--- config.mk ---
export PLATFORM = asap7
export DESIGN_NAME = mtr_drv
export DESIGN_NICKNAME = d
export VERILOG_FILES = /design/src/rtl/mtr_drv.sv
export SDC_FILE = /design/constraint.sdc
export NUM_CORES = 1
export LEC_CHECK = 0
export BUFFER_PORTS_ARGS = -buffer_cell BUFx2_ASAP7_75t_R
export CAP_MARGIN = 20
export CORE_MARGIN = 1
export CORE_UTILIZATION = 40
export CORNER = TC
export CTS_BUF_LIST = BUFx2_ASAP7_75t_R
export DETAILED_ROUTE_END_ITERATION = 16
export PLACE_DENSITY = 0.66
export RECOVER_POWER = 50
export SETUP_SLACK_MARGIN = 40.0
export SLEW_MARGIN = 20
export SYNTH_ARGS = -nofsm -noshare
export SYNTH_HDL_FRONTEND = slang
export SYNTH_SLANG_ARGS = --single-unit
export TNS_END_PERCENT = 1
--- constraint.sdc ---
# times in ps, capacitances in fF
create_clock -name clk -period 377 [get_ports clk]
set_input_delay 37.7 -clock clk [delete_from_list [all_inputs] [get_ports clk]]
set_output_delay 37.7 -clock clk [all_outputs]
set_load 5 [all_outputs]
--- src/rtl/mtr_drv.sv ---
// Two-wheel motor drive: signed speed -> complementary PWM pairs with dead time,
// plus blanked over-current monitoring that latches a sticky shutdown.
module mtr_drv #(
  parameter logic [10:0] NONOVERLAP = 11'd32,
  parameter logic [10:0] BLANK      = 11'd128,
  parameter logic [3:0]  OVR_LIMIT  = 4'd8
) (
  input  logic        clk,
  input  logic        rst,
  input  logic [11:0] lft_spd,
  input  logic [11:0] rght_spd,
  input  logic        OVR_I_lft,
  input  logic        OVR_I_rght,
  output logic        PWM1_lft,
  output logic        PWM2_lft,
  output logic        PWM1_rght,
  output logic        PWM2_rght,
  output logic        OVR_I_shtdwn
);

  localparam int NSIDE = 2;  // index 0 = left, 1 = right

  logic [10:0]      cnt_q, cnt_d;
  logic [10:0]      duty_q [NSIDE];
  logic [10:0]      duty_d [NSIDE];
  logic [NSIDE-1:0] pwm_sig_q, pwm_sig_d;
  logic [10:0]      nov_cnt_q [NSIDE];
  logic [10:0]      nov_cnt_d [NSIDE];
  logic [10:0]      on_cnt_q [NSIDE];
  logic [10:0]      on_cnt_d [NSIDE];
  logic [NSIDE-1:0] pwm1_q, pwm1_d;
  logic [NSIDE-1:0] pwm2_q, pwm2_d;
  logic             ovr_seen_q, ovr_seen_d;
  logic [3:0]       ovr_cnt_q, ovr_cnt_d;
  logic             shtdwn_q, shtdwn_d;

  logic [11:0]      spd [NSIDE];
  logic [NSIDE-1:0] ovr_i;
  logic [NSIDE-1:0] win_open;
  logic             ovr_hit;
  logic             period_end;

  // Clip to [-1024, 1023] and offset so zero speed maps to 50% duty.
  function automatic logic [10:0] spd_to_duty(input logic [11:0] speed);
    logic signed [11:0] s;
    s = signed'(speed);
    if (s > 12'sd1023)
      return 11'd2047;
    else if (s < -12'sd1024)
      return 11'd0;
    else
      return 11'(speed + 12'd1024);
  endfunction

  assign spd[0] = lft_spd;
  assign spd[1] = rght_spd;
  assign ovr_i  = {OVR_I_rght, OVR_I_lft};

  always_comb begin
    cnt_d      = cnt_q + 11'd1;
    period_end = (cnt_q == 11'h7FF);
    // Outputs use shtdwn_d so they drop on the same edge shutdown asserts.
    shtdwn_d   = shtdwn_q | (ovr_cnt_q >= OVR_LIMIT);

    for (int s = 0; s < NSIDE; s++) begin
      duty_d[s]    = period_end ? spd_to_duty(spd[s]) : duty_q[s];
      pwm_sig_d[s] = (cnt_q < duty_q[s]);

      if (pwm_sig_d[s] != pwm_sig_q[s])
        nov_cnt_d[s] = '0;
      else if (nov_cnt_q[s] < NONOVERLAP)
        nov_cnt_d[s] = nov_cnt_q[s] + 11'd1;
      else
        nov_cnt_d[s] = nov_cnt_q[s];

      pwm1_d[s] =  pwm_sig_q[s] & (nov_cnt_q[s] == NONOVERLAP) & ~shtdwn_d;
      pwm2_d[s] = ~pwm_sig_q[s] & (nov_cnt_q[s] == NONOVERLAP) & ~shtdwn_d;

      // on_cnt reads 0 on the first cycle a drive output is high.
      if ((pwm1_d[s] & ~pwm1_q[s]) | (pwm2_d[s] & ~pwm2_q[s]))
        on_cnt_d[s] = '0;
      else if ((pwm1_q[s] | pwm2_q[s]) && (on_cnt_q[s] != 11'h7FF))
        on_cnt_d[s] = on_cnt_q[s] + 11'd1;
      else
        on_cnt_d[s] = on_cnt_q[s];

      win_open[s] = (pwm1_q[s] | pwm2_q[s]) & (on_cnt_q[s] >= BLANK);
    end

    ovr_hit    = |(ovr_i & win_open);
    ovr_seen_d = ovr_seen_q | ovr_hit;
    ovr_cnt_d  = ovr_cnt_q;
    // A hit on the last cycle of a period still belongs to that period.
    if (period_end) begin
      ovr_seen_d = 1'b0;
      if (ovr_seen_q | ovr_hit)
        ovr_cnt_d = (ovr_cnt_q >= OVR_LIMIT) ? ovr_cnt_q : ovr_cnt_q + 4'd1;
      else
        ovr_cnt_d = '0;
    end
  end

  always_ff @(posedge clk) begin
    if (rst) begin
      cnt_q      <= '0;
      pwm_sig_q  <= '0;
      pwm1_q     <= '0;
      pwm2_q     <= '0;
      ovr_seen_q <= 1'b0;
      ovr_cnt_q  <= '0;
      shtdwn_q   <= 1'b0;
      for (int s = 0; s < NSIDE; s++) begin
        duty_q[s]    <= 11'd1024;
        nov_cnt_q[s] <= '0;
        on_cnt_q[s]  <= '0;
      end
    end else begin
      cnt_q      <= cnt_d;
      pwm_sig_q  <= pwm_sig_d;
      pwm1_q     <= pwm1_d;
      pwm2_q     <= pwm2_d;
      ovr_seen_q <= ovr_seen_d;
      ovr_cnt_q  <= ovr_cnt_d;
      shtdwn_q   <= shtdwn_d;
      for (int s = 0; s < NSIDE; s++) begin
        duty_q[s]    <= duty_d[s];
        nov_cnt_q[s] <= nov_cnt_d[s];
        on_cnt_q[s]  <= on_cnt_d[s];
      end
    end
  end

  assign PWM1_lft     = pwm1_q[0];
  assign PWM2_lft     = pwm2_q[0];
  assign PWM1_rght    = pwm1_q[1];
  assign PWM2_rght    = pwm2_q[1];
  assign OVR_I_shtdwn = shtdwn_q;

endmodule
Yosys cells after proc, flatten, opt, wreduce, memory -nomap -nowiden:

Memory sizes are Yosys's and may differ from the RTL's.
Cells that the tools add are included.

* register bits after elaboration: 23
* memory bits (writable): 66
* input port bits: 28
* output and inout port bits: 5
* word-level logic and storage cells: 101
* memories kept: 3

* $add $sub $neg: 8
* magnitude comparators: 11
* equality and inequality tests: 8
* multiplexer cells: 25
* bitwise logic cells: 34
* reductions and logical operators: 5

Memories
* duty_q: words 2, bits a word 11, read ports 2, clocked after memory_dff 0, wr ports 2, line 24 `logic [10:0] duty_q [NSIDE];`
* nov_cnt_q: words 2, bits a word 11, read ports 2, clocked after memory_dff 0, wr ports 2, line 27 `logic [10:0] nov_cnt_q [NSIDE];`
* on_cnt_q: words 2, bits a word 11, read ports 2, clocked after memory_dff 0, wr ports 2, line 29 `logic [10:0] on_cnt_q [NSIDE];`

Operator list (number)
* $mux W11: 20
* $add A11 B1 Y11 const B: 5
* $gt A12 B11 Y1 const B: 2
* $lt A12 B11 Y1 const B: 2
* $add A11 B11 Y11 const B: 2
* $eq A11 B6 Y1 const B: 2
* $ge A11 B8 Y1 const B: 2
* $lt A11 B11 Y1: 2
* $lt A11 B6 Y1 const B: 2
* $ne A11 B11 Y1 const B: 2
* $and A1 B1 Y1: 14
* $or A1 B1 Y1: 12
* $eq A11 B11 Y1 const B: 1
* $mux W4: 2
* $not A1 Y1: 7
* $add A4 B1 Y4 const B: 1
* $ge A4 B4 Y1 const B: 1
* $reduce_or A2 Y1: 2
* $mux W1: 3
* $and A2 B2 Y2: 1
* $logic_and A1 B1 Y1: 2
* $ne A1 B1 Y1: 2
* $ne A2 B2 Y1 const B: 1
* $reduce_and A2 Y1: 1

Longest topological paths before layout:

Gate-level depths: netlist of the first run.

* depth in word-level cells: 8
* mapped depth: 9
* gate-level depth less buffers: 6

Least setup slack after synthesis of the first run:

No wires, ideal clock.

* kind: register to register
* start point: memory duty_q[0][10]
* end point: memory nov_cnt_q[0][0]
* library setup time: 20.0 ps
* arrival: 296.9 ps
* data required time: 357.0 ps
* setup slack: 60.0 ps
* stages on the path, launching flop included: 8
* period minus slack after synthesis: 317.0 ps
* cells stage by stage: DFFHQNx1 -> XNOR2x2 -> OA211x2 -> AOI221x1 -> AND3x1 -> AO221x1 -> BUFx2 -> OA31x2

RTL lines (line)
* start: declaration: 24
* end: declaration: 27

==> PnR_summary.wiki, run 1 <==
{| class="wikitable"
! Metric !! Value
|-
| Top-level port count || 33
|-
| Global placement routability congestion || 0.539
|-
| Quantity of I/O buffers inserted on ports || 32
|-
| Max-Cap Viols || 0
|-
| Total number of vias || 4,333
|-
| Worst hold-check path type || in -> reg
|-
| Total Negative Setup Slacks || 0 ps
|-
| FF-to-FF End || duty_q[0][16]
|-
| Yosys reg bits || 89
|-
| Leakage || 72.5 nW
|-
| Final period demand of the worst path || 344 ps
|-
| Max_slew headroom || 0.676
|-
| Top flip-flop cell by instance count after synthesis || DFFHQNx1_ASAP7_75t_R
|-
| Seq/Total Area, Yosys || 0.387
|-
| Count of placed standard cells including taps || 615
|-
| TritonCTS clock tree || built
|-
| Count of antenna diodes in the layout || 0
|-
| Number of buffers added by the clock tree synthesis step || 9
|-
| Die Width || 14.9 um
|-
| Top achievable clock speed || 2.91 GHz
|-
| Hold EP || ovr_cnt_q[2]
|-
| Tot Pwr || 0.000450 W
|-
| First drt pass iteration count || 3
|-
| HPWL Detailed || 795 um
|-
| Critical path required time || 436 ps
|-
| Number of cells on the worst reg-to-reg path || 6
|-
| Crit path max fanout || 10
|-
| Final Setup Violations || 0
|-
| Number of core rows || 47
|-
| Filler cell count in the final layout || 804
|-
| Result of the run || completed
|-
| Full die area || 223 um2
|-
| Synthesized instance count || 506
|-
| Yosys warns || 1
|-
| Area Growth Syn to Fin || 10.0%
|-
| Total GRT Usage || 0.0604
|-
| Total number of nets in the final design || 583
|-
| Mean number of vias per cell || 6.63
|-
| First-pass GRT wire length || 1.83 mm
|-
| Maximum vdd ir drop || 1740 uV
|-
| Maximum buffer depth of the clock tree || 2
|-
| Wire length per cell || 1.64 um
|-
| Initial core utilization || 0.409
|-
| Pin count of the biggest net entering global routing || 29
|-
| Drt drc || 0
|-
| Crit Path Category || reg -> reg
|-
| Post-synthesis async set-or-reset flop share || 0
|-
| CTS root buf || BUFx2_ASAP7_75t_R
|-
| Most instantiated library cell after synthesis || DFFHQNx1_ASAP7_75t_R
|-
| Total nets after synthesis || 534
|-
| Post-route clock period utilization || 0.912
|-
| Hold path startpoint || rst
|-
| Slew at the pin closest to its max-slew limit || 104 ps
|-
| Utilization of the core after routing || 0.450
|-
| Leading area contributor after synthesis || DFFHQNx1_ASAP7_75t_R
|-
| Post-Synthesis Cell Area || 67.1 um2
|-
| Sum of overflow across all layers after global routing || 0
|-
| Chip height || 14.9 um
|-
| Latest clock arrival within the worst-skew pair || 73 ps
|-
| Mean post-synth cell area || 0.133 um2
|-
| WL final || 1.07 mm
|-
| Worst flop-to-flop path startpoint || cnt_q[3]
|-
| Post-route antenna net violation count || 0
|-
| Cell variety after synth || 37
|-
| Clock-pin transition on the worst setup and hold timing paths || 47 ps
|-
| Starting DRC count in detailed routing || 90
|-
| Hold Path Cell Cnt || 3
|-
| Cell types with the highest counts after synthesis || DFFHQNx1_ASAP7_75t_R, INVx1_ASAP7_75t_R, AND2x2_ASAP7_75t_R
|-
| Largest clock skew in the final design || 7.17 ps
|-
| WHS || 13.5 ps
|-
| Number of standard cells in the layout, taps in and fillers out || 654
|-
| RSZ-0062 raised after global routing || no
|-
| Critical path endpoint category || flop
|-
| Final Hold Viols || 0
|-
| Number of max-slew violations in the final report || 0
|-
| Count of H-tree levels built during CTS || 3
|-
| Yosys top cell area share || 0.387
|-
| Core Region || 164 um2
|-
| Areal power density over the cells || 6100 nW/um2
|-
| Vias in the first global route || 4,218
|-
| Largest cells by area after synthesis || DFFHQNx1_ASAP7_75t_R, AND2x2_ASAP7_75t_R, INVx1_ASAP7_75t_R
|-
| Fraction of layout cells with a size suffix above 1 || 0.420
|-
| Category of the worst setup path launch point || flop
|-
| Sinks on Clock Net || 89
|-
| Reg-to-reg slack, setup || 33 ps
|-
| Worst path arrival time || 403 ps
|}
-- report_power, final --
group          internal [W]  switching [W]
Clock             0.0000350       0.000106
Sequential         0.000278     0.00000201
Combinational     0.0000145      0.0000141
-- worst max-delay path, stage by stage, from the launching register on --
cell and delay [ps]:
DFFHQNx1_ASAP7_75t_R 73, OR5x1_ASAP7_75t_R 63, OR3x1_ASAP7_75t_R 55, NOR2x1_ASAP7_75t_R 44, OA211x2_ASAP7_75t_R 50, OA21x2_ASAP7_75t_R 28
AO21x2_ASAP7_75t_R 16
-- final cells by class --
cell class	count	area (um2)	share of cell area
Inverter	72	3.15	0.0427
Timing Repair Buffer	61	4.52	0.0613
Multi-Input combinational cell	322	35.9	0.486
Clock buffer	9	0.656	0.00890
Sequential cell	89	26.0	0.352
Tap cell	94	2.74	0.0372
Clock inverter	7	0.875	0.0119
-- layout by cell type, fill, tap and decap left out, drive strengths merged --
master and n:
CKINVDC 1, OR2 5, AND3 31, AOI221 3
BUF 70, OA21 26, OAI21 14, OR4 13
OA211 22, AOI21 5, OR5 3, MAJ 1
AOI22 4, AND4 6, AO221 5, OA31 12
AO22 3, OR3 22, AO21 42, OA222 1
NOR3 1, AND5 6, AND2 41, NAND3 2
INV 78, XOR2 15, NOR2 9, NAND2 14
DFFHQN 89, OA22 1, XNOR2 12, OAI22 2
OA221 1
-- state kept, by name, summed over array words and instances, names as in the netlist --
signal	count
pwm_sig_q	2
OVR_I_shtdwn	1
on_cnt_q	22
ovr_cnt_q	4
pwm2_q	2
nov_cnt_q	22
pwm1_q	2
ovr_seen_q	1
duty_q	22
cnt_q	11
-- metrics by stage --
step,cell area [um2],setup WS (ps)
floorplan,67.1,60.0
global placement,70.6,40.1
detailed placement,70.6,33.9
CTS,73.7,37.1
global route,73.8,20.8
finish,73.8,33.3
-- worst max-delay path by stage --
stage / start / endpoint / slack [ps] / cells after the start
6_report: cnt_q[3] / duty_q[0][16] / 33 / 6
3_3_place_gp: duty_q[0][10] / nov_cnt_q[0][4] / 40 / 6
4_1_cts: cnt_q[3] / duty_q[0][9] / 37 / 6
5_1_grt: cnt_q[3] / duty_q[0][17] / 21 / 6
2_1_floorplan: duty_q[0][10] / nov_cnt_q[0][0] / 60 / 7
3_5_place_dp: duty_q[0][10] / nov_cnt_q[0][1] / 34 / 6
-- logic make-up (layout without fill, tap and decap cells) --
kind of cell / Yosys count / after routing / synth area share
simple gates: 153 / 153 / 0.213
compound gates: 141 / 141 / 0.256
buf+inv: 95 / 149 / 0.0774
flops: 89 / 89 / 0.387
xor+xnor: 27 / 27 / 0.0646
fa+ha+maj: 1 / 1 / 0.00196
-- layer usage --
layer	up-vias	global-route usage	wire (um)
M7	-	0	0
M6	0	0	0
M5	0	0.0122	16
M4	14	0.0265	65
M3	137	0.123	528
M2	2330	0.132	463
M1	1852	-	-
-- timing repair --
action	CTS	global route
setup endpoints to repair	27	21
setup buffers	0	2
endpoints found under the hold margin	22	0
gates resized for setup	1	1
cloned	0	0
hold buffers	21	0
Power figures use the tool's default switching activity.
==> run 2: changes to the inputs <==
SETUP_SLACK_MARGIN = 2.0   (was 40.0)
==> run 2 against run 1 <==
Critical path depth did not move. Worst setup slack worse by 8.9 ps. Cell count fell by 0.31%. Global-route usage unchanged. Sequential power about the same. Largest power group unchanged. Critical path type unchanged. Worst hold slack improved by 0.26 ps.
==> PnR_summary.wiki, run 2 (synthesis results as in run 1) <==
{| class="wikitable"
! Metric !! Value
|-
| Result of the run || completed
|-
| WHS || 13.8 ps
|-
| Final period demand of the worst path || 353 ps
|-
| Post-CTS sizing || 0
|-
| Number of cells on the worst reg-to-reg path || 6
|-
| Total number of nets in the final design || 581
|-
| Maximum buffer depth of the clock tree || 2
|-
| Max_slew headroom || 0.622
|-
| Hold buffer count at cts || 21
|-
| Number of standard cells in the layout, taps in and fillers out || 652
|-
| Latest clock arrival within the worst-skew pair || 73 ps
|-
| Top achievable clock speed || 2.84 GHz
|-
| Sinks on Clock Net || 89
|-
| Final Setup Violations || 0
|-
| Full die area || 223 um2
|-
| TritonCTS clock tree || built
|-
| Global placement routability congestion || 0.539
|-
| Wire length per cell || 1.64 um
|-
| Hold Path Cell Cnt || 3
|-
| Total number of vias || 4,331
|-
| Die Width || 14.9 um
|-
| Number of core rows || 47
|-
| Vias in the first global route || 4,218
|-
| HPWL Detailed || 795 um
|-
| Clock-pin transition on the worst setup and hold timing paths || 47 ps
|-
| RSZ-0062 raised after global routing || no
|-
| Mean number of vias per cell || 6.64
|-
| Most common library cell in the layout ignoring fill and taps || DFFHQNx1_ASAP7_75t_R
|-
| Fraction of layout cells with a size suffix above 1 || 0.416
|-
| Core Region || 164 um2
|-
| Count of antenna diodes in the layout || 0
|-
| Crit Path Category || reg -> reg
|-
| Areal power density over the cells || 6110 nW/um2
|-
| Worst path arrival time || 412 ps
|-
| Initial core utilization || 0.409
|-
| Post-route clock period utilization || 0.935
|-
| WL final || 1.07 mm
|-
| Regs by FF count || duty_q x22, nov_cnt_q x22, on_cnt_q x22
|-
| Category of the worst setup path launch point || flop
|-
| Final Hold Viols || 0
|-
| Worst hold-check path type || in -> reg
|-
| Max-Cap Viols || 0
|-
| Slew at the pin closest to its max-slew limit || 121 ps
|-
| Chip height || 14.9 um
|-
| First-pass GRT wire length || 1.83 mm
|-
| Total GRT Usage || 0.0604
|-
| Crit path max fanout || 10
|-
| Count of H-tree levels built during CTS || 3
|-
| Sum of overflow across all layers after global routing || 0
|-
| Largest clock skew in the final design || 7.14 ps
|-
| Number of buffers added by the clock tree synthesis step || 9
|-
| Area Growth Syn to Fin || 9.65%
|-
| Number of max-slew violations in the final report || 0
|-
| Utilization of the core after routing || 0.449
|-
| Commonest cells after routing, fill and taps aside || DFFHQNx1_ASAP7_75t_R, INVx1_ASAP7_75t_R, BUFx2_ASAP7_75t_R
|-
| Critical path endpoint category || flop
|-
| Leakage || 72.0 nW
|-
| Quantity of I/O buffers inserted on ports || 32
|-
| Critical path required time || 437 ps
|-
| Pin count of the biggest net entering global routing || 29
|-
| First drt pass iteration count || 3
|-
| Total Negative Setup Slacks || 0 ps
|-
| Maximum vdd ir drop || 1730 uV
|-
| CTS root buf || BUFx2_ASAP7_75t_R
|-
| Starting DRC count in detailed routing || 87
|-
| Top-level port count || 33
|-
| Drt drc || 0
|-
| Count of placed standard cells including taps || 615
|-
| Post-route antenna net violation count || 0
|-
| Setup bufs post-CTS || 0
|}
## run 2: cell count changes in the layout (fill, tap and decap cells not counted), sizes merged
cell / before / now
BUF: 70 / 68
## run 2: where the power goes
group	switching [W]	total, W	internal (W)
combinational	0.0000140	0.0000283	0.0000143
sequential	0.00000202	0.000280	0.000278
clock	0.000106	0.000141	0.0000350
total	0.000122	0.000449	0.000327
## run 2: worst paths after layout
kind         slack, ps               to            start
min reg2reg         59  on_cnt_q[0][10]  on_cnt_q[0][10]
max reg2reg         24     duty_q[0][9]         cnt_q[3]
min                 14     ovr_cnt_q[2]              rst
max                 24     duty_q[0][9]         cnt_q[3]
## run 2: per-layer routing
layer / GRT usage / routed length (um) / vias to the layer above
M1: - / - / 1848
M2: 0.132 / 460 / 2329
M3: 0.123 / 528 / 140
M4: 0.0265 / 66 / 14
M5: 0.0122 / 16 / 0
M6: 0 / 0 / 0
M7: 0 / 0 / -
## run 2: per-stage QoR
stage               instance area [um2]  total power, W  setup WS, ps
CTS                                73.7        0.000454          28.8
global placement                   70.6        0.000318          40.1
floorplan                          67.1        0.000313          60.0
finish                             73.5        0.000449          24.4
global route                       73.5        0.000463          10.6
detailed placement                 70.6        0.000318          33.9
## run 2: critical path, cell delays in order (launching register included)
cell	delay, ps
DFFHQNx1_ASAP7_75t_R	79
OR5x1_ASAP7_75t_R	65
OR3x1_ASAP7_75t_R	55
NOR2x1_ASAP7_75t_R	44
OA211x2_ASAP7_75t_R	51
OA21x2_ASAP7_75t_R	28
AO21x2_ASAP7_75t_R	15
## run 2: final cells by class
type	instances	area [um2]
sequential	89	26.0
clock inverter	7	0.875
clock buffer	9	0.656
multi-input combinational	322	35.8
timing repair buffer	59	4.36
tap	94	2.74
inverter	72	3.15
fill	803	90.3
